Note: the PDK is modified. The flow below ran on IHP SG13G2 with a modified .lib file, in which the cells' delays, pin capacitances and power were randomly rescaled. The results are therefore not those of the original IHP SG13G2. The other PDK files (.lef, .gds, wire RC) are unchanged.

===== src/rtl/decoder8_pipe_pkg.sv =====
// Shared types and helpers for the registered binary-to-one-hot decoder.
// Latency: n/a (declarations only).
// Backpressure: n/a.
package decoder_pkg;

    localparam int IN_W_DEF  = 3;
    localparam int OUT_W_DEF = 2 ** IN_W_DEF;

    // Buffer occupancy, 0..2 entries
    typedef logic [1:0] occ_t;

    localparam occ_t OCC_EMPTY = 2'd0;
    localparam occ_t OCC_FULL  = 2'd2;

    // Binary code to one-hot word: bit[code] set, all others clear
    function automatic logic [OUT_W_DEF-1:0] onehot(input logic [IN_W_DEF-1:0] code);
        logic [OUT_W_DEF-1:0] w;
        w       = '0;
        w[code] = 1'b1;
        return w;
    endfunction

endpackage


===== src/rtl/decoder8_pipe_if.sv =====
// Input code and output one-hot valid/ready channels of the decoder.
// Latency: n/a (wiring only).
// Backpressure: in_ready / out_ready carry the usual valid/ready semantics.
interface decoder8_pipe_if #(
    parameter int IN_W = 3
);
    localparam int OUT_W = 2 ** IN_W;

    logic             in_valid;
    logic             in_ready;
    logic [IN_W-1:0]  in_code;
    logic             out_valid;
    logic             out_ready;
    logic [OUT_W-1:0] out_onehot;

    // Producer of codes / consumer of one-hot words
    modport master (
        output in_valid, in_code, out_ready,
        input  in_ready, out_valid, out_onehot
    );

    // The decoder itself
    modport slave (
        input  in_valid, in_code, out_ready,
        output in_ready, out_valid, out_onehot
    );

endinterface


===== src/rtl/decoder8_pipe_skid_buf.sv =====
// Two-entry FIFO holding decoded words between the input and output handshakes.
// Latency: 1 cycle from push to head; head is a plain register mux.
// Backpressure: pushes beyond two entries and pops from empty are ignored.
module decoder_skid_buf
    import decoder_pkg::*;
#(
    parameter int W = OUT_W_DEF
) (
    input  logic         clk,
    input  logic         rst_n,
    input  logic         push_vld,
    input  logic [W-1:0] push_dat,
    input  logic         pop_rdy,
    output occ_t         occ,
    output logic [W-1:0] head_dat
);

    logic [W-1:0] ent0_q;
    logic [W-1:0] ent1_q;
    logic         wr_ptr_q;
    logic         rd_ptr_q;
    occ_t         occ_q;
    occ_t         occ_d;
    logic         push;
    logic         pop;

    // Guard against overflow/underflow so the pointers can never slip
    assign push = push_vld && (occ_q != OCC_FULL);
    assign pop  = pop_rdy  && (occ_q != OCC_EMPTY);

    // Occupancy next state: a simultaneous push and pop leaves it unchanged
    always_comb begin
        occ_d = occ_q;
        if (push && !pop) begin
            occ_d = occ_q + 2'd1;
        end else if (!push && pop) begin
            occ_d = occ_q - 2'd1;
        end
    end

    // Storage and pointers; reset also clears the entries so nothing stale is visible
    always_ff @(posedge clk or negedge rst_n) begin
        if (!rst_n) begin
            ent0_q   <= '0;
            ent1_q   <= '0;
            wr_ptr_q <= 1'b0;
            rd_ptr_q <= 1'b0;
            occ_q    <= OCC_EMPTY;
        end else begin
            if (push) begin
                if (wr_ptr_q) begin
                    ent1_q <= push_dat;
                end else begin
                    ent0_q <= push_dat;
                end
                wr_ptr_q <= ~wr_ptr_q;
            end
            if (pop) begin
                rd_ptr_q <= ~rd_ptr_q;
            end
            occ_q <= occ_d;
        end
    end

    assign occ      = occ_q;
    assign head_dat = rd_ptr_q ? ent1_q : ent0_q;

endmodule


===== src/rtl/decoder8_pipe.sv =====
// Registered binary-to-one-hot decoder with enable gating and a saturating decode count.
// Latency: 1 cycle from accepted code to out_valid.
// Backpressure: 2-entry skid buffer; in_ready = en & not-full, independent of out_ready.
module decoder8_pipe
    import decoder_pkg::*;
#(
    parameter int IN_W  = IN_W_DEF,
    parameter int CNT_W = 16
) (
    input  logic             clk,
    input  logic             rst_n,
    input  logic             en,
    input  logic             cnt_clr,
    output logic [CNT_W-1:0] decode_cnt,
    decoder8_pipe_if.slave   bus
);

    localparam int               OUT_W   = 2 ** IN_W;
    localparam logic [CNT_W-1:0] CNT_MAX = '1;

    logic [OUT_W-1:0] dec_dat;
    logic [OUT_W-1:0] head_dat;
    occ_t             occ;
    logic             in_rdy;
    logic             accept;
    logic             out_vld;
    logic [CNT_W-1:0] cnt_q;
    logic [CNT_W-1:0] cnt_d;

    // Use the shared helper at the native width; fall back to a shift otherwise
    generate
        if (IN_W == IN_W_DEF) begin : g_dec_pkg
            assign dec_dat = onehot(bus.in_code);
        end else begin : g_dec_gen
            assign dec_dat = OUT_W'(1) << bus.in_code;
        end
    endgenerate

    // Ready depends only on registered occupancy and en, never on out_ready
    assign in_rdy       = en && (occ != OCC_FULL);
    assign accept       = bus.in_valid && in_rdy;
    assign out_vld      = (occ != OCC_EMPTY);
    assign bus.in_ready = in_rdy;
    assign bus.out_valid = out_vld;
    // Force zero when idle so the output is never a stale word
    assign bus.out_onehot = out_vld ? head_dat : '0;

    decoder_skid_buf #(
        .W (OUT_W)
    ) u_skid (
        .clk      (clk),
        .rst_n    (rst_n),
        .push_vld (accept),
        .push_dat (dec_dat),
        .pop_rdy  (bus.out_ready),
        .occ      (occ),
        .head_dat (head_dat)
    );

    // Count next state: clear wins over a same-cycle accept; saturate at all-ones
    always_comb begin
        cnt_d = cnt_q;
        if (cnt_clr) begin
            cnt_d = '0;
        end else if (accept && (cnt_q != CNT_MAX)) begin
            cnt_d = cnt_q + CNT_W'(1);
        end
    end

    // Count register
    always_ff @(posedge clk or negedge rst_n) begin
        if (!rst_n) begin
            cnt_q <= '0;
        end else begin
            cnt_q <= cnt_d;
        end
    end

    assign decode_cnt = cnt_q;

endmodule


===== src/flat_wrapper.sv =====
// flat-port wrapper written by rule: the top's interface ports become plain ports
module decoder8_pipe_flat import decoder_pkg::*;
#(
    parameter int IN_W  = IN_W_DEF,
    parameter int CNT_W = 16
)
  (clk, rst_n, en, cnt_clr, decode_cnt, bus_in_valid, bus_in_code, bus_out_ready, bus_in_ready, bus_out_valid, bus_out_onehot);
  decoder8_pipe_if #(.IN_W(IN_W)) bus_i ();
  input  logic clk;
  input  logic rst_n;
  input  logic en;
  input  logic cnt_clr;
  output logic [CNT_W-1:0] decode_cnt;
  input wire logic [$bits(bus_i.in_valid)-1:0] bus_in_valid;
  input wire logic [$bits(bus_i.in_code)-1:0] bus_in_code;
  input wire logic [$bits(bus_i.out_ready)-1:0] bus_out_ready;
  output wire logic [$bits(bus_i.in_ready)-1:0] bus_in_ready;
  output wire logic [$bits(bus_i.out_valid)-1:0] bus_out_valid;
  output wire logic [$bits(bus_i.out_onehot)-1:0] bus_out_onehot;
  assign bus_i.in_valid = bus_in_valid;
  assign bus_i.in_code = bus_in_code;
  assign bus_i.out_ready = bus_out_ready;
  assign bus_in_ready = bus_i.in_ready;
  assign bus_out_valid = bus_i.out_valid;
  assign bus_out_onehot = bus_i.out_onehot;
  decoder8_pipe #(.IN_W(IN_W), .CNT_W(CNT_W)) u_core (.clk(clk), .rst_n(rst_n), .en(en), .cnt_clr(cnt_clr), .decode_cnt(decode_cnt), .bus(bus_i));
endmodule

===== config.mk =====
export PLATFORM = ihp-sg13g2
export DESIGN_NAME = decoder8_pipe_flat
export DESIGN_NICKNAME = d
export VERILOG_FILES = /design/src/rtl/decoder8_pipe_pkg.sv /design/src/rtl/decoder8_pipe_if.sv /design/src/rtl/decoder8_pipe_skid_buf.sv /design/src/rtl/decoder8_pipe.sv /design/src/flat_wrapper.sv
export SDC_FILE = /design/constraint.sdc
export NUM_CORES = 1
export LEC_CHECK = 0
export BUFFER_PORTS_ARGS = -buffer_cell sg13g2_buf_2
export CAP_MARGIN = 20
export CORE_MARGIN = 24
export CORE_UTILIZATION = 55
export CTS_CLUSTER_SIZE = 7
export DETAILED_ROUTE_END_ITERATION = 8
export LIB_FILES = /design/modified/sg13g2_stdcell_typ_1p20V_25C.lib
export PLACE_DENSITY = 0.77
export SLEW_MARGIN = 5
export SYNTH_ARGS = -nofsm -noshare
export SYNTH_HDL_FRONTEND = slang
export SYNTH_SLANG_ARGS = --single-unit

===== constraint.sdc =====
create_clock -name clk -period 3.67 [get_ports clk]
set_clock_uncertainty 0.15 [all_clocks]
set_input_delay 0.734 -clock clk [delete_from_list [all_inputs] [get_ports clk]]
set_output_delay 0.734 -clock clk [all_outputs]
set_load 0.01 [all_outputs]

===== ihp-sg13g2_excerpts/config.mk =====
# Some lines of ihp-sg13g2/config.mk
# The design's config.mk overrides what is set with ?=.
export DONT_USE_CELLS += \
sg13g2_lgcp_1 \
sg13g2_sighold \
sg13g2_slgcp_1 \
sg13g2_dfrbp_2
export IO_PLACER_V ?= Metal2
export IO_PLACER_H ?= Metal3
export CORE_MARGIN ?= 17.5
export PLACE_DENSITY ?= 0.65
export MIN_ROUTING_LAYER    ?= Metal2
export MAX_ROUTING_LAYER    ?= Metal5

===== ihp-sg13g2_excerpts/tech.lef =====
# Some lines of ihp-sg13g2/lef/sg13g2_tech.lef
LAYER Metal1
  TYPE ROUTING ;
  DIRECTION HORIZONTAL ;
  PITCH 0.42 ;
  WIDTH 0.16 ;
END Metal1
LAYER Metal2
  TYPE ROUTING ;
  DIRECTION VERTICAL ;
  PITCH 0.48 ;
  WIDTH 0.20 ;
END Metal2
LAYER Metal3
  TYPE ROUTING ;
  DIRECTION HORIZONTAL ;
  PITCH 0.42 ;
  WIDTH 0.20 ;
END Metal3
LAYER Metal4
  TYPE ROUTING ;
  DIRECTION VERTICAL ;
  PITCH 0.48 ;
  WIDTH 0.20 ;
END Metal4
LAYER Metal5
  TYPE ROUTING ;
  DIRECTION HORIZONTAL ;
  PITCH 0.42 ;
  WIDTH 0.20 ;
END Metal5
# Some lines of ihp-sg13g2/lef/sg13g2_stdcell.lef
SITE CoreSite
  CLASS CORE ;
  SIZE 0.48 BY 3.78 ;
END CoreSite

===== ihp-sg13g2_excerpts/setRC.tcl =====
# Some lines of ihp-sg13g2/setRC.tcl
# kohm/um and pF/um, for estimates until the routed wires are extracted.
set_layer_rc -layer Metal2 -resistance 2.53519E-03 -capacitance 1.69121E-04
set_layer_rc -layer Metal3 -resistance 1.54329E-03 -capacitance 1.82832E-04
set_layer_rc -layer Metal4 -resistance 6.31424E-04 -capacitance 1.66454E-04
set_layer_rc -layer Metal5 -resistance 6.84051E-04 -capacitance 8.57431E-05
set_wire_rc -signal -resistance 2.07259E-03 -capacitance 1.73072E-04
set_wire_rc -clock -resistance 2.48603E-03 -capacitance 1.44812E-04

===== ihp-sg13g2_excerpts/modified/cells.lib =====
/* Modified .lib (not the original IHP SG13G2 values) */
/* Excerpt of the modified library that the flow read. It holds, for a selection of cell families,
   the type with the most instances after synthesis (run 1). It also covers part of the worst setup
   path after layout (run 1). Some of that path's arcs have their delay table, with only the index
   points near the path's slews and loads. Further tables are examples, with their first few index
   points only. Everything else is left out. */
/* /design/modified/sg13g2_stdcell_typ_1p20V_25C.lib (modified) */
library (sg13g2_stdcell_typ_1p20V_25C) {
  delay_model : table_lookup;
  capacitive_load_unit (1,pf);
  leakage_power_unit : "1pW";
  time_unit : "1ns";
  voltage_unit : "1V";
  input_threshold_pct_fall : 50;
  input_threshold_pct_rise : 50;
  nom_voltage : 1.2;
  output_threshold_pct_fall : 50;
  output_threshold_pct_rise : 50;
  slew_lower_threshold_pct_fall : 20;
  slew_lower_threshold_pct_rise : 20;
  slew_upper_threshold_pct_fall : 80;
  slew_upper_threshold_pct_rise : 80;
  power_lut_template (POWER_7x7ds1) {
    variable_1 : input_transition_time;
    variable_2 : total_output_net_capacitance;
  }
  lu_table_template (TIMING_DELAY_7x7ds1) {
    variable_1 : input_net_transition;
    variable_2 : total_output_net_capacitance;
  }
  power_lut_template (passive_POWER_7x1ds1) {
    variable_1 : input_transition_time;
  }
  cell (sg13g2_a21oi_1) {
    area : 9.072;
    cell_leakage_power : 91.5816;
    pin (Y) {
      direction : "output";
      function : "!((A1*A2)+B1)";
      max_capacitance : 0.3;
      timing () {
        related_pin : "A2";
        timing_sense : negative_unate;
        timing_type : combinational;
        cell_fall (TIMING_DELAY_7x7ds1) {
          index_1 ("0.0186, 0.0966, 0.174");
          index_2 ("0.001, 0.0234");
          values ( \
            "0.0559698, 0.176951", \
            "0.0928323, 0.224746", \
            "0.117064, 0.266141" \
          );
        }
      }
      internal_power () {
        related_pin : "B1";
        rise_power (POWER_7x7ds1) {
          index_1 ("0.0186, 0.0966");
          index_2 ("0.001, 0.0234, 0.039");
          values ( \
            "0.00246935, 0.00296204, 0.00291659", \
            "0.0024039, 0.00268801, 0.0027409" \
          );
        }
      }
    }
    pin (A1) {
      direction : "input";
      capacitance : 0.00313448;
      rise_capacitance : 0.00310536;
      fall_capacitance : 0.0031636;
    }
    pin (A2) {
      direction : "input";
      capacitance : 0.00317147;
      rise_capacitance : 0.00321965;
      fall_capacitance : 0.00312329;
    }
    pin (B1) {
      direction : "input";
      capacitance : 0.00299342;
      rise_capacitance : 0.00306675;
      fall_capacitance : 0.0029201;
    }
  }
  cell (sg13g2_and2_1) {
    area : 9.072;
    cell_leakage_power : 57.7962;
    pin (X) {
      direction : "output";
      function : "(A*B)";
      max_capacitance : 0.3;
      timing () {
        related_pin : "A";
        timing_sense : positive_unate;
        timing_type : combinational;
        cell_rise (TIMING_DELAY_7x7ds1) {
          index_1 ("0.0186, 0.0966, 0.174");
          index_2 ("0.001, 0.0234");
          values ( \
            "0.0835348, 0.170203", \
            "0.124094, 0.211989", \
            "0.15071, 0.239646" \
          );
        }
      }
    }
    pin (A) {
      direction : "input";
      capacitance : 0.00322905;
      rise_capacitance : 0.00323135;
      fall_capacitance : 0.00322674;
    }
    pin (B) {
      direction : "input";
      capacitance : 0.00322087;
      rise_capacitance : 0.00328866;
      fall_capacitance : 0.00315308;
    }
  }
  cell (sg13g2_buf_1) {
    area : 7.2576;
    cell_leakage_power : 46.3331;
    pin (X) {
      direction : "output";
      function : "A";
      max_capacitance : 0.3;
    }
    pin (A) {
      direction : "input";
      capacitance : 0.00251236;
      rise_capacitance : 0.00254493;
      fall_capacitance : 0.0024798;
    }
  }
  cell (sg13g2_buf_2) {
    area : 9.072;
    pin (X) {
      direction : "output";
      function : "A";
      max_capacitance : 0.6;
      timing () {
        related_pin : "A";
        timing_sense : positive_unate;
        timing_type : combinational;
        cell_fall (TIMING_DELAY_7x7ds1) {
          index_1 ("0.0186, 0.0966, 0.174");
          index_2 ("0.001, 0.0468");
          values ( \
            "0.0915716, 0.183852", \
            "0.145993, 0.240224", \
            "0.181773, 0.27886" \
          );
        }
      }
    }
    pin (A) {
      direction : "input";
      capacitance : 0.00290738;
      rise_capacitance : 0.00295593;
      fall_capacitance : 0.00285883;
    }
  }
  cell (sg13g2_dfrbpq_1) {
    area : 48.9888;
    cell_leakage_power : 372.677;
    pin (Q) {
      direction : "output";
      function : "IQ";
      max_capacitance : 0.3;
      timing () {
        related_pin : "CLK";
        timing_sense : non_unate;
        timing_type : rising_edge;
        cell_rise (TIMING_DELAY_7x7ds1) {
          index_1 ("0.0186, 0.0966");
          index_2 ("0.001, 0.0234, 0.039");
          values ( \
            "0.167254, 0.237065, 0.283413", \
            "0.207455, 0.277881, 0.324353" \
          );
        }
      }
    }
    pin (CLK) {
      direction : "input";
      capacitance : 0.00340671;
      rise_capacitance : 0.0036523;
      fall_capacitance : 0.00312018;
      internal_power () {
        rise_power (passive_POWER_7x1ds1) {
          index_1 ("0.0186, 0.0966, 0.174");
          values ( \
            "0.0114887, 0.0110869, 0.0111144" \
          );
        }
      }
    }
    pin (D) {
      direction : "input";
      capacitance : 0.00174613;
      rise_capacitance : 0.00173372;
      fall_capacitance : 0.00175856;
    }
    pin (RESET_B) {
      direction : "input";
      capacitance : 0.00625659;
      rise_capacitance : 0.00626881;
      fall_capacitance : 0.00624641;
    }
    ff (IQ,IQN) {
      clear : "RESET_B'";
      clocked_on : "CLK";
      next_state : "D";
    }
  }
  cell (sg13g2_inv_1) {
    area : 5.4432;
    cell_leakage_power : 34.6518;
    pin (Y) {
      direction : "output";
      function : "!(A)";
      max_capacitance : 0.3;
      timing () {
        related_pin : "A";
        timing_sense : negative_unate;
        timing_type : combinational;
        cell_rise (TIMING_DELAY_7x7ds1) {
          index_1 ("0.0186, 0.0966");
          index_2 ("0.001, 0.0234");
          values ( \
            "0.0304358, 0.125647", \
            "0.0589534, 0.188521" \
          );
        }
      }
    }
    pin (A) {
      direction : "input";
      capacitance : 0.00278143;
      rise_capacitance : 0.00283162;
      fall_capacitance : 0.00273124;
    }
  }
  cell (sg13g2_mux2_1) {
    area : 18.144;
    cell_leakage_power : 192.144;
    pin (X) {
      direction : "output";
      function : "(!S*A0)+(S*A1)";
      max_capacitance : 0.3;
      timing () {
        related_pin : "A0";
        timing_sense : positive_unate;
        timing_type : combinational;
        cell_rise (TIMING_DELAY_7x7ds1) {
          index_1 ("0.0186, 0.0966, 0.174");
          index_2 ("0.001, 0.0234, 0.039");
          values ( \
            "0.115866, 0.219437, 0.284538", \
            "0.16795, 0.272008, 0.337251", \
            "0.203392, 0.308761, 0.374213" \
          );
        }
      }
      internal_power () {
        related_pin : "S";
        rise_power (POWER_7x7ds1) {
          index_1 ("0.0186, 0.0966, 0.174");
          index_2 ("0.001, 0.0234");
          values ( \
            "0.0145228, 0.0151318", \
            "0.0143767, 0.0149548", \
            "0.0143268, 0.0147916" \
          );
        }
      }
    }
    pin (A0) {
      direction : "input";
      capacitance : 0.00269713;
      rise_capacitance : 0.00273832;
      fall_capacitance : 0.00265594;
    }
    pin (A1) {
      direction : "input";
      capacitance : 0.00279807;
      rise_capacitance : 0.00283909;
      fall_capacitance : 0.00275705;
    }
    pin (S) {
      direction : "input";
      capacitance : 0.0048988;
      rise_capacitance : 0.00494369;
      fall_capacitance : 0.00485391;
    }
  }
  cell (sg13g2_nand2_1) {
    area : 7.2576;
    cell_leakage_power : 42.2477;
    pin (Y) {
      direction : "output";
      function : "!(A*B)";
      max_capacitance : 0.3;
    }
    pin (A) {
      direction : "input";
      capacitance : 0.00392486;
      rise_capacitance : 0.00398159;
      fall_capacitance : 0.00386814;
    }
    pin (B) {
      direction : "input";
      capacitance : 0.00405024;
      rise_capacitance : 0.0042106;
      fall_capacitance : 0.00388987;
    }
  }
  cell (sg13g2_nand2b_1) {
    area : 9.072;
    pin (Y) {
      direction : "output";
      function : "!(!A_N*B)";
      max_capacitance : 0.3;
      timing () {
        related_pin : "A_N";
        timing_sense : positive_unate;
        timing_type : combinational;
        cell_rise (TIMING_DELAY_7x7ds1) {
          index_1 ("0.174, 0.3294, 0.6408");
          index_2 ("0.001, 0.0234");
          values ( \
            "0.163971, 0.266609", \
            "0.209614, 0.315702", \
            "0.271285, 0.386919" \
          );
        }
      }
    }
    pin (A_N) {
      direction : "input";
      capacitance : 0.00304936;
      rise_capacitance : 0.00309006;
      fall_capacitance : 0.00300867;
    }
    pin (B) {
      direction : "input";
      capacitance : 0.0041145;
      rise_capacitance : 0.00427545;
      fall_capacitance : 0.00395357;
    }
  }
  cell (sg13g2_nor2_1) {
    area : 7.2576;
    cell_leakage_power : 69.6557;
    pin (Y) {
      direction : "output";
      function : "!(A+B)";
      max_capacitance : 0.3;
      timing () {
        related_pin : "A";
        timing_sense : negative_unate;
        timing_type : combinational;
        cell_rise (TIMING_DELAY_7x7ds1) {
          index_1 ("0.0186, 0.0966");
          index_2 ("0.001, 0.0234");
          values ( \
            "0.0532738, 0.219605", \
            "0.0833255, 0.259131" \
          );
        }
      }
    }
    pin (A) {
      direction : "input";
      capacitance : 0.00285824;
      rise_capacitance : 0.00283145;
      fall_capacitance : 0.00288503;
    }
    pin (B) {
      direction : "input";
      capacitance : 0.00274392;
      rise_capacitance : 0.0028132;
      fall_capacitance : 0.00267462;
    }
  }
  cell (sg13g2_o21ai_1) {
    area : 9.072;
    cell_leakage_power : 49.3896;
    pin (Y) {
      direction : "output";
      function : "!((A1+A2)*B1)";
      max_capacitance : 0.3;
      timing () {
        related_pin : "A1";
        timing_sense : negative_unate;
        timing_type : combinational;
        cell_rise (TIMING_DELAY_7x7ds1) {
          index_1 ("0.0186, 0.0966");
          index_2 ("0.001, 0.0234");
          values ( \
            "0.0701836, 0.234808", \
            "0.100116, 0.268834" \
          );
        }
      }
    }
    pin (A1) {
      direction : "input";
      capacitance : 0.00306811;
      rise_capacitance : 0.0031524;
      fall_capacitance : 0.00298382;
    }
    pin (A2) {
      direction : "input";
      capacitance : 0.00303995;
      rise_capacitance : 0.00321006;
      fall_capacitance : 0.00286983;
    }
    pin (B1) {
      direction : "input";
      capacitance : 0.00292076;
      rise_capacitance : 0.00300265;
      fall_capacitance : 0.00283887;
    }
  }
  cell (sg13g2_or4_1) {
    area : 14.5152;
    cell_leakage_power : 71.9832;
    pin (X) {
      direction : "output";
      function : "(A+B+C+D)";
      max_capacitance : 0.3;
      timing () {
        related_pin : "A";
        timing_sense : positive_unate;
        timing_type : combinational;
        cell_rise (TIMING_DELAY_7x7ds1) {
          index_1 ("0.0186, 0.0966");
          index_2 ("0.001, 0.0234");
          values ( \
            "0.102, 0.207158", \
            "0.167051, 0.271978" \
          );
        }
      }
    }
    pin (A) {
      direction : "input";
      capacitance : 0.00333833;
      rise_capacitance : 0.00335532;
      fall_capacitance : 0.00332134;
    }
    pin (B) {
      direction : "input";
      capacitance : 0.00322132;
      rise_capacitance : 0.0032666;
      fall_capacitance : 0.00317606;
    }
    pin (C) {
      direction : "input";
      capacitance : 0.00317906;
      rise_capacitance : 0.00324483;
      fall_capacitance : 0.00311331;
    }
    pin (D) {
      direction : "input";
      capacitance : 0.00307315;
      rise_capacitance : 0.00320768;
      fall_capacitance : 0.00293863;
    }
  }
  cell (sg13g2_xnor2_1) {
    area : 14.5152;
    cell_leakage_power : 99.3312;
    pin (Y) {
      direction : "output";
      function : "!(A^B)";
      max_capacitance : 0.3;
      timing () {
        related_pin : "A";
        timing_sense : non_unate;
        timing_type : combinational;
        cell_rise (TIMING_DELAY_7x7ds1) {
          index_1 ("0.0186, 0.0966");
          index_2 ("0.001, 0.0234, 0.039");
          values ( \
            "0.0777864, 0.266573, 0.395176", \
            "0.117171, 0.312574, 0.441697" \
          );
        }
      }
    }
    pin (A) {
      direction : "input";
      capacitance : 0.0069148;
      rise_capacitance : 0.00695563;
      fall_capacitance : 0.00687398;
    }
    pin (B) {
      direction : "input";
      capacitance : 0.00625862;
      rise_capacitance : 0.00628482;
      fall_capacitance : 0.00623242;
    }
  }
}

Results with the modified .lib:
The excerpt's cells in the synthesized netlist (run 1):

Cells by type
* dfrbpq_1: count 36, area of all instances 1763.6 µm²
* a21oi_1: count 18, area of all instances 163.3 µm²
* nand2_1: count 17, area of all instances 123.4 µm²
* o21ai_1: count 16, area of all instances 145.2 µm²
* nor2_1: count 16, area of all instances 116.1 µm²
* mux2_1: count 14, area of all instances 254.0 µm²
* inv_1: count 11, area of all instances 59.9 µm²
* nand2b_1: count 9, area of all instances 81.6 µm²
* and2_1: count 7, area of all instances 63.5 µm²
* buf_1: count 5, area of all instances 36.3 µm²
* xnor2_1: count 3, area of all instances 43.5 µm²
* or4_1: count 1, area of all instances 14.5 µm²
* other types (16): count 56, area of all instances 611.5 µm²
* total: count 209, area of all instances 3476.4 µm²

Cell delays on the worst setup path of the routed design (run 1):

Extracted parasitics: loads include the wires, and delays are computed at the effective capacitance, not at the whole load.

* path type: register to output
* launch clock arrival: 0.3632 ns

Arc by arc
* dfrbpq_1: arc CLK -> Q, transitions rise -> rise, input wire delay 0.0000 ns, slew at the input 0.0650 ns, fanout 5, load 0.0240 pF, cell delay 0.2628 ns
* buf_1: arc A -> X, transitions rise -> rise, input wire delay 0.0003 ns, slew at the input 0.1104 ns, fanout 6, load 0.0249 pF, cell delay 0.2357 ns
* buf_1: arc A -> X, transitions rise -> rise, input wire delay 0.0003 ns, slew at the input 0.1618 ns, fanout 8, load 0.0373 pF, cell delay 0.3087 ns
* nand2b_1: arc A_N -> Y, transitions rise -> rise, input wire delay 0.0005 ns, slew at the input 0.2365 ns, fanout 1, load 0.0046 pF, cell delay 0.1991 ns
* a21oi_1: arc A2 -> Y, transitions rise -> fall, input wire delay 0.0000 ns, slew at the input 0.0589 ns, fanout 1, load 0.0045 pF, cell delay 0.0950 ns
* buf_2: arc A -> X, transitions fall -> fall, input wire delay 0.0000 ns, slew at the input 0.0955 ns, fanout 1, load 0.0137 pF, cell delay 0.1712 ns

* arrival time: 1.6372 ns
* required time: 2.7860 ns
* setup slack: 1.1488 ns

Results with the modified .lib:
==> results.py, run 1 <==
metrics = {
    "outcome": {
        "status": "completed",
    },
    "cts": {
        "cts_resized": 0,
        "clk_latency_ns": 0.37,
        "htreeDepth": 3,
        "cts_buffers": 9,
        "root_buffer": "buf_4",
        "clkSlewWorstSetupHoldPaths_ns": 0.07,
        "cts_buffer_depth": 2,
        "cts_setup_buffers": 0,
        "cts_num_sinks": 36,
        "cts_tree": "built",
        "hold_buffers": 0,
    },
    "sta": {
        "tightest_slew_ns": 0.496,
        "finalMaxSlewViolations": 0,
        "fin_crit_sh": 0.687,
        "rsz0062_at_grt": "no",
        "timing.final.ws_setup_ns": 1.15,
        "hold_viol": 0,
        "max_freq_mhz": 397,
        "final.min_clock_period_ns": 2.52,
        "drv_fanout": 0,
        "max_slew_margin": 0.802,
        "tns_ns": 0,
        "holdWs_ns": 0.194,
        "finalSetupViolCount": 0,
    },
    "global_routing": {
        "grt_pass1_vias": 1634,
        "grt_pass1_wl_mm": 9.84,
        "grt.overflow.total": 0,
        "grtUsageTotal": 0.0542,
        "antenna_found_initial": 0,
        "grt_max_degree": 9,
    },
    "place": {
        "dp.cells": 251,
        "place_ws_ns": 0.973,
        "gp_congestion": 0.514,
        "dp_hpwl_mm": 4.84,
        "place_area_um2": 3820,
        "numPortBuffers": 34,
    },
    "floorplan": {
        "taps": 0,
        "die-area_um2": 16300,
        "rows": 20,
        "fp.dieW_um": 128,
        "die_h_um": 128,
        "initial_utilization": 0.581,
        "io_pins": 35,
        "core_region_area_um2": 5990,
    },
    "yosys": {
        "syn-num-nets": 218,
        "avgSynthCellArea_um2": 16.6,
        "yosys_warnings": 1,
        "yosysUniqueCellTypes": 28,
        "synth_cells": 209,
        "ys_seq_area_frac": 0.507,
        "syn_area_um2": 3480,
        "ys_ff_latch": 36,
    },
    "routing": {
        "metal2Wirelength_mm": 3.24,
        "vias": 1605,
        "metal3_length_mm": 2.82,
        "first_iter_violations": 75,
        "route.detailed.drc": 0,
        "dr_wl_metal4_um": 73,
        "dr.pass1.iters": 4,
        "viasPerCell": 6.08,
        "totalWireLength_mm": 6.13,
        "wire_per_inst_um": 23.2,
        "detail-route-antenna-nets": 0,
    },
    "power": {
        "power_mw": 1.24,
        "irDropWorstVdd_v": 0.00151,
        "p_leak_nw": 94.9,
        "power_density_nw_per_um2": 310,
    },
    "flow_run": {
        "maxCapViolCount": 0,
    },
    "finish": {
        "num-nets-final": 271,
        "final_util": 0.669,
        "stdcell_count": 264,
        "syn_to_final_growth_pct": 15.3,
        "multi_input_area_um2": 1580,
        "fin_area_um2": 4010,
        "fillers": 298,
        "regArea_um2": 1760,
        "layout-drive-gt1-share": 0.186,
        "antenna_cells": 0,
    },
    "hold_path": {
        "min_path_type": "reg2reg",
    },
    "critical_path": {
        "arrival_ns": 1.64,
        "worstPathRequired_ns": 2.79,
        "cp-end-kind": "output port",
        "critPathLaunchType": "register",
        "cp_max_fo": 8,
        "crit_type": "reg2out",
    },
}
-- final cells by class --
class	count	share of cell area
timing repair buffer	49	0.104
multi-input combinational	155	0.394
sequential	36	0.440
clock buffer	13	0.0471
inverter	11	0.0149
-- critical path, cell delays in order (launching register included) --
cell      delay (ns)
dfrbpq_1        0.26
buf_1           0.24
buf_1           0.31
nand2b_1        0.20
a21oi_1         0.09
buf_2           0.17
-- final timing paths --
| check | cells after the start | from | slack [ns] | to |
|---|---|---|---|---|
| hold reg to reg | 2 | u_core.u_skid.ent0_q[3] | 0.19 | u_core.u_skid.ent0_q[3] |
| hold / removal | 2 | u_core.u_skid.ent0_q[3] | 0.19 | u_core.u_skid.ent0_q[3] |
| setup / recovery | 5 | u_core.u_skid.rd_ptr_q | 1.15 | bus_out_onehot[3] |
| max in group asynchronous | 3 | rst_n | 1.93 | u_core.u_skid.ent1_q[4] |
| min in group asynchronous | 1 | rst_n | 0.54 | u_core.decode_cnt[4] |
| setup reg to reg | 5 | u_core.u_skid.occ[0] | 1.38 | u_core.decode_cnt[12] |
-- routing by layer --
layer	part of all wire	up-vias	track usage
Metal5	0	-	0
Metal4	0.012	0	0
Metal3	0.46	20	0.0892
Metal2	0.53	709	0.132
Metal1	-	876	-
-- sequential cells by signal, summed over array words and instances, names as in the netlist --
register	flops
u_core.u_skid.occ	2
u_core.u_skid.rd_ptr_q	1
u_core.u_skid.ent0_q	8
u_core.u_skid.ent1_q	8
u_core.u_skid.wr_ptr_q	1
u_core.decode_cnt	16
-- cell usage after synthesis --
cell type | count | area, µm²
nand3_1 | 9 | 81.6
and4_1 | 2 | 29.0
xnor2_1 | 3 | 43.5
nor4_2 | 1 | 21.8
nor3_1 | 15 | 136
buf_1 | 5 | 36.3
or2_1 | 1 | 9.07
or3_1 | 1 | 12.7
inv_1 | 11 | 59.9
and3_1 | 1 | 12.7
xor2_1 | 1 | 14.5
nor2b_1 | 4 | 36.3
mux2_1 | 14 | 254
nor4_1 | 5 | 54.4
dfrbpq_1 | 36 | 1760
or4_1 | 1 | 14.5
buf_8 | 1 | 23.6
nor2_1 | 16 | 116
o21ai_1 | 16 | 145
nand2_1 | 17 | 123
buf_4 | 1 | 14.5
nand2b_2 | 1 | 14.5
a221oi_1 | 1 | 14.5
a21oi_1 | 18 | 163
and2_1 | 7 | 63.5
nand2b_1 | 9 | 81.6
nand3b_1 | 3 | 38.1
nand4_1 | 9 | 98.0
-- logic make-up (layout without fill, tap and decap cells) --
kind of cell,after synthesis,after routing,synth area share
flip-flops,36,36,0.507
AND/OR/NAND/NOR,102,102,0.271
XOR/XNOR,4,4,0.0167
multiplexers,14,14,0.0731
AO/OA/AOI/OAI,35,35,0.0929
buffers and inverters,18,73,0.0386
-- report_power, final --
part	total (mW)	internal, mW	switching (mW)
clock network	0.269	0.164	0.105
logic	0.262	0.152	0.110
registers	0.713	0.666	0.0471
-- layout by cell type, fill, tap and decap left out, types with 9 or more instances in the layout --
cell      Yosys  routed
nand2b_1      9       9
nand3_1       9       9
buf_4         1      13
dfrbpq_1     36      36
a21oi_1      18      18
buf_2         0      34
buf_1         5      15
nand4_1       9       9
nor3_1       15      15
mux2_1       14      14
nor2_1       16      16
inv_1        11      11
nand2_1      17      17
o21ai_1      16      16
Power figures use the tool's default switching activity.
==> run 2: changes to the inputs <==
--- a/config.mk
+++ b/config.mk
@@ -8,11 +8,11 @@
 export BUFFER_PORTS_ARGS = -buffer_cell sg13g2_buf_2
 export CAP_MARGIN = 20
 export CORE_MARGIN = 24
-export CORE_UTILIZATION = 55
+export CORE_UTILIZATION = 51
 export CTS_CLUSTER_SIZE = 7
 export DETAILED_ROUTE_END_ITERATION = 8
 export LIB_FILES = /design/modified/sg13g2_stdcell_typ_1p20V_25C.lib
-export PLACE_DENSITY = 0.77
+export PLACE_DENSITY = 0.75
 export SLEW_MARGIN = 5
 export SYNTH_ARGS = -nofsm -noshare
 export SYNTH_HDL_FRONTEND = slang
==> constraint.sdc (replaced) <==
create_clock -name clk -period 2.2 [get_ports clk]
set_clock_uncertainty 0.15 [all_clocks]
set_input_delay 0.44 -clock clk [delete_from_list [all_inputs] [get_ports clk]]
set_output_delay 0.44 -clock clk [all_outputs]
set_load 0.01 [all_outputs]
Results with the modified .lib:
==> run 2 against run 1 <==
Clock power is 66% higher; global-route usage hardly changed; first-iteration DRC count increased by 31%; worst setup slack got worse by 0.98 ns; largest cell class unchanged.
==> results.py, run 2 (same netlist as run 1, synthesis figures left out) <==
metrics = {
    "critical_path": {
        "timing.rr.start": "u_core.decode_cnt[3]",
        "critPathLaunchType": "register",
        "cp_max_fo": 8,
        "arrival_ns": 1.44,
        "worstPathRequired_ns": 1.61,
        "cp-end-kind": "output port",
        "crit_type": "reg2out",
        "reg2reg_to": "u_core.decode_cnt[9]",
        "reg2reg_depth": 4,
        "reg2reg_slack_ns": 0.27,
    },
    "sta": {
        "holdWs_ns": 0.116,
        "final.min_clock_period_ns": 2.03,
        "rsz0062_at_grt": "no",
        "max_slew_margin": 0.829,
        "max_freq_mhz": 493,
        "hold_viol": 0,
        "fin_crit_sh": 0.922,
        "finalSetupViolCount": 0,
        "tns_ns": 0,
        "tightest_slew_ns": 0.429,
        "drv_fanout": 0,
        "finalMaxSlewViolations": 0,
    },
    "finish": {
        "num-nets-final": 274,
        "antenna_cells": 0,
        "final_common_cell": "dfrbpq_1",
        "layout-drive-gt1-share": 0.187,
        "fillers": 359,
        "multi_input_area_um2": 1580,
        "largest_reg_flops": 16,
        "regArea_um2": 1760,
        "final_cell_mix": "36 x dfrbpq_1, 35 x buf_2, 18 x a21oi_1",
        "final_util": 0.615,
        "syn_to_final_growth_pct": 16.0,
    },
    "global_routing": {
        "grt_pass1_wl_mm": 10.3,
        "grt_pass1_vias": 1686,
        "antenna_found_initial": 0,
        "grt.overflow.total": 0,
        "grt_max_degree": 9,
        "grtUsageTotal": 0.0537,
    },
    "hold_path": {
        "min_path_type": "in2reg",
        "min-delay-start": "bus_out_ready",
        "hold_path_depth": 2,
        "whs_endpoint": "u_core.u_skid.occ[1]",
    },
    "flow_run": {
        "maxCapViolCount": 0,
    },
    "floorplan": {
        "io_pins": 35,
        "initial_utilization": 0.530,
        "core_region_area_um2": 6550,
        "die_h_um": 131,
        "rows": 21,
        "fp.dieW_um": 131,
        "taps": 0,
        "die-area_um2": 17000,
    },
    "cts": {
        "clkSlewWorstSetupHoldPaths_ns": 0.07,
        "htreeDepth": 3,
        "cts_tree": "built",
        "cts_buffer_depth": 2,
        "cts_buffers": 9,
        "root_buffer": "buf_4",
        "clk_latency_ns": 0.37,
        "cts_setup_buffers": 0,
        "hold_buffers": 0,
        "cts_num_sinks": 36,
    },
    "routing": {
        "wire_per_inst_um": 23.7,
        "first_iter_violations": 98,
        "viasPerCell": 5.97,
        "vias": 1593,
        "route.detailed.drc": 0,
        "totalWireLength_mm": 6.33,
        "detail-route-antenna-nets": 0,
        "dr.pass1.iters": 4,
    },
    "power": {
        "p_leak_nw": 116,
        "power_density_nw_per_um2": 515,
        "power_mw": 2.08,
        "irDropWorstVdd_v": 0.00182,
    },
    "outcome": {
        "status": "completed",
    },
    "place": {
        "gp_congestion": 0.490,
        "dp_hpwl_mm": 5.01,
        "numPortBuffers": 34,
    },
}
[run 2: cell types whose count changed in the layout (fill, tap and decap cells not counted), sizes merged]
cell  previous run  this run
buf             62        65
[run 2: critical path, stage by stage, from the launching register on]
cell and delay [ns]:
dfrbpq_1 0.30, buf_1 0.31, nand2b_1 0.20, a21oi_1 0.10, buf_2 0.17
[run 2: power by group]
part	internal [mW]	switching, mW
Combinational	0.256	0.178
Sequential	1.11	0.0845
Clock	0.274	0.173
[run 2: how the worst max path moves through the flow]
stage	startpoint	to	slack, ns	cells after the start
after floorplan	bus_in_valid	u_core.decode_cnt[12]	0.26	5
after global routing	u_core.u_skid.rd_ptr_q	bus_out_onehot[0]	0.007	4
after CTS	u_core.u_skid.occ[0]	bus_in_ready	0.13	4
final	u_core.u_skid.rd_ptr_q	bus_out_onehot[2]	0.17	4
after detailed placement	en	u_core.decode_cnt[9]	0.07	5
after global placement	en	u_core.decode_cnt[13]	0.13	6
[run 2: what timing repair did]
item                                    CTS  global route
resized for setup                         0             1
endpoints found under the setup margin    0             1
endpoints found under the hold margin     0             0
[run 2: cell type report]
class / count / share of cell area
Clock buffer: 13 / 0.0468
Inverter: 11 / 0.0149
Multi-Input combinational cell: 155 / 0.392
Sequential cell: 36 / 0.437
Timing Repair Buffer: 52 / 0.109
[run 2: layer usage]
| metal | wire (µm) | vias to the layer above | track usage |
|---|---|---|---|
| Metal1 | - | 880 | - |
| Metal2 | 3420 | 697 | 0.128 |
| Metal3 | 2850 | 16 | 0.0909 |
| Metal4 | 71 | 0 | 0 |
| Metal5 | 0 | - | 0 |
[run 2: stage by stage]
| stage | area [µm²] | setup slack [ns] | instances |
|---|---|---|---|
| 5_1_grt | 4030 | 0.00685 | 267 |
| 6_report | 4030 | 0.172 | 267 |
| 4_1_cts | 4030 | 0.133 | 267 |
| 3_3_place_gp | 3840 | 0.128 | 254 |
| 3_5_place_dp | 3840 | 0.0710 | 254 |
| 2_1_floorplan | 3480 | 0.264 | 209 |
==> run 3: changes to the inputs <==
--- a/config.mk
+++ b/config.mk
@@ -5,14 +5,14 @@
 export SDC_FILE = /design/constraint.sdc
 export NUM_CORES = 1
 export LEC_CHECK = 0
-export BUFFER_PORTS_ARGS = -buffer_cell sg13g2_buf_2
+export BUFFER_PORTS_ARGS = -buffer_cell sg13g2_buf_1
 export CAP_MARGIN = 20
 export CORE_MARGIN = 24
-export CORE_UTILIZATION = 51
+export CORE_UTILIZATION = 55
 export CTS_CLUSTER_SIZE = 7
 export DETAILED_ROUTE_END_ITERATION = 8
 export LIB_FILES = /design/modified/sg13g2_stdcell_typ_1p20V_25C.lib
-export PLACE_DENSITY = 0.75
+export PLACE_DENSITY = 0.77
 export SLEW_MARGIN = 5
 export SYNTH_ARGS = -nofsm -noshare
 export SYNTH_HDL_FRONTEND = slang
==> constraint.sdc (replaced) <==
create_clock -name clk -period 2.1 [get_ports clk]
set_clock_uncertainty 0.15 [all_clocks]
set_input_delay 0.42 -clock clk [delete_from_list [all_inputs] [get_ports clk]]
set_output_delay 0.42 -clock clk [all_outputs]
set_load 0.01 [all_outputs]
Results with the modified .lib:
==> run 3 against run 2 <==
Wire length increased by 3.0%; power rose by 4.7%; critical path depth stayed put; combinational power increased by 4.8%; flip-flop and latch count is the same; hold slack better by 0.010 ns; non-clock buffer count is 6 higher; sequential share of layout area about the same; core utilization up 5.9 points; highest routed layer unchanged; global-route usage increased by 0.45 points; worst setup slack worse by 0.026 ns.
==> results.py, run 3 (same netlist as run 1, synthesis figures left out) <==
metrics = {
    "place": {
        "dp.cells": 260,
        "gp_congestion": 0.515,
        "numPortBuffers": 34,
        "dp_hpwl_mm": 5.16,
    },
    "global_routing": {
        "grt_pass1_wl_mm": 10.4,
        "antenna_found_initial": 0,
        "grt_max_degree": 9,
        "grt_pass1_vias": 1728,
        "grtUsageTotal": 0.0582,
        "grt.overflow.total": 0,
    },
    "critical_path": {
        "timing.rr.start": "u_core.u_skid.occ[0]",
        "crit_chain": "nand2b_2, nand4_1, nor4_1, mux2_1",
        "reg2reg_depth": 4,
        "cp-end-kind": "register",
        "cp-startpoint": "u_core.u_skid.occ[0]",
        "cp_slowest_cell": "nand4_1",
        "worstPathRequired_ns": 2.20,
        "critPathLaunchType": "register",
        "path_depth": 4,
        "slowest_delay_ns": 0.43,
        "crit_buf_inv": 0,
        "crit_type": "reg2reg",
        "arrival_ns": 2.05,
        "cp_max_fo": 6,
        "cp_top_family": "simple AND/OR/NAND/NOR gates",
        "reg2reg_to": "u_core.decode_cnt[8]",
        "reg2reg_slack_ns": 0.15,
        "cp-endpoint": "u_core.decode_cnt[8]",
    },
    "routing": {
        "dr_wl_metal4_um": 216,
        "first_iter_violations": 131,
        "viasPerCell": 6.19,
        "detail-route-antenna-nets": 0,
        "dr.pass1.iters": 4,
        "metal2Wirelength_mm": 3.44,
        "vias": 1691,
        "route.detailed.drc": 0,
        "wire_per_inst_um": 23.9,
        "totalWireLength_mm": 6.53,
        "metal3_length_mm": 2.87,
    },
    "cts": {
        "cts_num_sinks": 36,
        "cts_tree": "built",
        "cts_buffer_depth": 2,
        "cts_buffers": 9,
        "clkSlewWorstSetupHoldPaths_ns": 0.07,
        "clk_latency_ns": 0.38,
        "htreeDepth": 3,
        "root_buffer": "buf_4",
    },
    "power": {
        "irDropWorstVdd_v": 0.00409,
        "p_leak_nw": 91.7,
        "power_density_nw_per_um2": 539,
        "power_mw": 2.17,
    },
    "sta": {
        "drv_fanout": 0,
        "max_slew_margin": 0.835,
        "tns_ns": 0,
        "fin_crit_sh": 0.930,
        "tightest_slew_ns": 0.413,
        "finalSetupViolCount": 0,
        "rsz0062_at_grt": "no",
        "finalMaxSlewViolations": 0,
        "hold_viol": 0,
        "final.min_clock_period_ns": 1.95,
        "max_freq_mhz": 512,
    },
    "floorplan": {
        "fp.dieW_um": 128,
        "initial_utilization": 0.581,
        "rows": 20,
        "core_region_area_um2": 5990,
        "taps": 0,
        "die_h_um": 128,
        "die-area_um2": 16300,
        "io_pins": 35,
    },
    "finish": {
        "layout-drive-gt1-share": 0.0806,
        "final_cell_mix": "51 x buf_1, 36 x dfrbpq_1, 18 x a21oi_1",
        "num-nets-final": 280,
        "largest_reg_flops": 16,
        "syn_to_final_growth_pct": 16.1,
        "fillers": 317,
        "final_common_cell": "buf_1",
        "antenna_cells": 0,
        "stdcell_count": 273,
    },
    "outcome": {
        "status": "completed",
    },
    "hold_path": {
        "min_path_type": "in2reg",
        "min-delay-start": "bus_out_ready",
    },
    "flow_run": {
        "maxCapViolCount": 0,
    },
}
-- run 3: changes by cell type in the layout (fill, tap and decap cells not counted) --
cell and delta:
buf_4 +2, buf_2 -30, buf_1 +34
-- run 3: timing repair --
item,4_1_cts,5_1_grt
setup buffers,0,0
setup endpoints to repair,0,8
resized for setup,0,1
hold buffers,0,0
-- run 3: worst register-to-register path, stage delays in order (launching register included) --
cell and delay [ns]:
dfrbpq_1 0.29, nand2b_2 0.26, nand4_1 0.43, nor4_1 0.36, mux2_1 0.34
-- run 3: worst min-delay path by stage --
stage                              endpoint  slack [ns]  cells after the start
floorplan           u_core.u_skid.ent0_q[3]        0.14                      2
global placement    u_core.u_skid.ent0_q[3]        0.16                      2
detailed placement  u_core.u_skid.ent0_q[3]        0.17                      2
CTS                    u_core.u_skid.occ[1]        0.12                      2
global route           u_core.u_skid.occ[1]        0.11                      2
finish                 u_core.u_skid.occ[1]        0.13                      2
-- run 3: final cells by class --
| type | count | area (µm²) | share of cell area |
|---|---|---|---|
| clock buffers | 13 | 189 | 0.0468 |
| inverters | 11 | 59.9 | 0.0148 |
| multi-input cells | 155 | 1580 | 0.391 |
| flip-flops and latches | 36 | 1760 | 0.437 |
| repair buffers | 58 | 445 | 0.110 |
-- run 3: routing by layer --
| metal | part of all wire | vias up | track usage |
|---|---|---|---|
| Metal5 | 0 | - | 0 |
| Metal4 | 0.033 | 0 | 0 |
| Metal3 | 0.44 | 52 | 0.0912 |
| Metal2 | 0.53 | 745 | 0.148 |
| Metal1 | - | 894 | - |
-- run 3: power by group --
group          total, mW  internal [mW]  switching [mW]
clock network      0.468          0.287           0.181
registers           1.25           1.16          0.0877
logic              0.454          0.260           0.194
-- run 3: metrics by stage --
stage,cell area [µm²],utilization,hold slack (ns),setup WS [ns]
after floorplan,3480,-,0.143,0.184
after global placement,3840,0.642,0.163,0.0911
after detailed placement,3840,0.642,0.172,-0.0282
after CTS,4030,0.674,0.118,0.0606
after global routing,4040,0.674,0.105,0.00862
final,4040,0.674,0.126,0.146
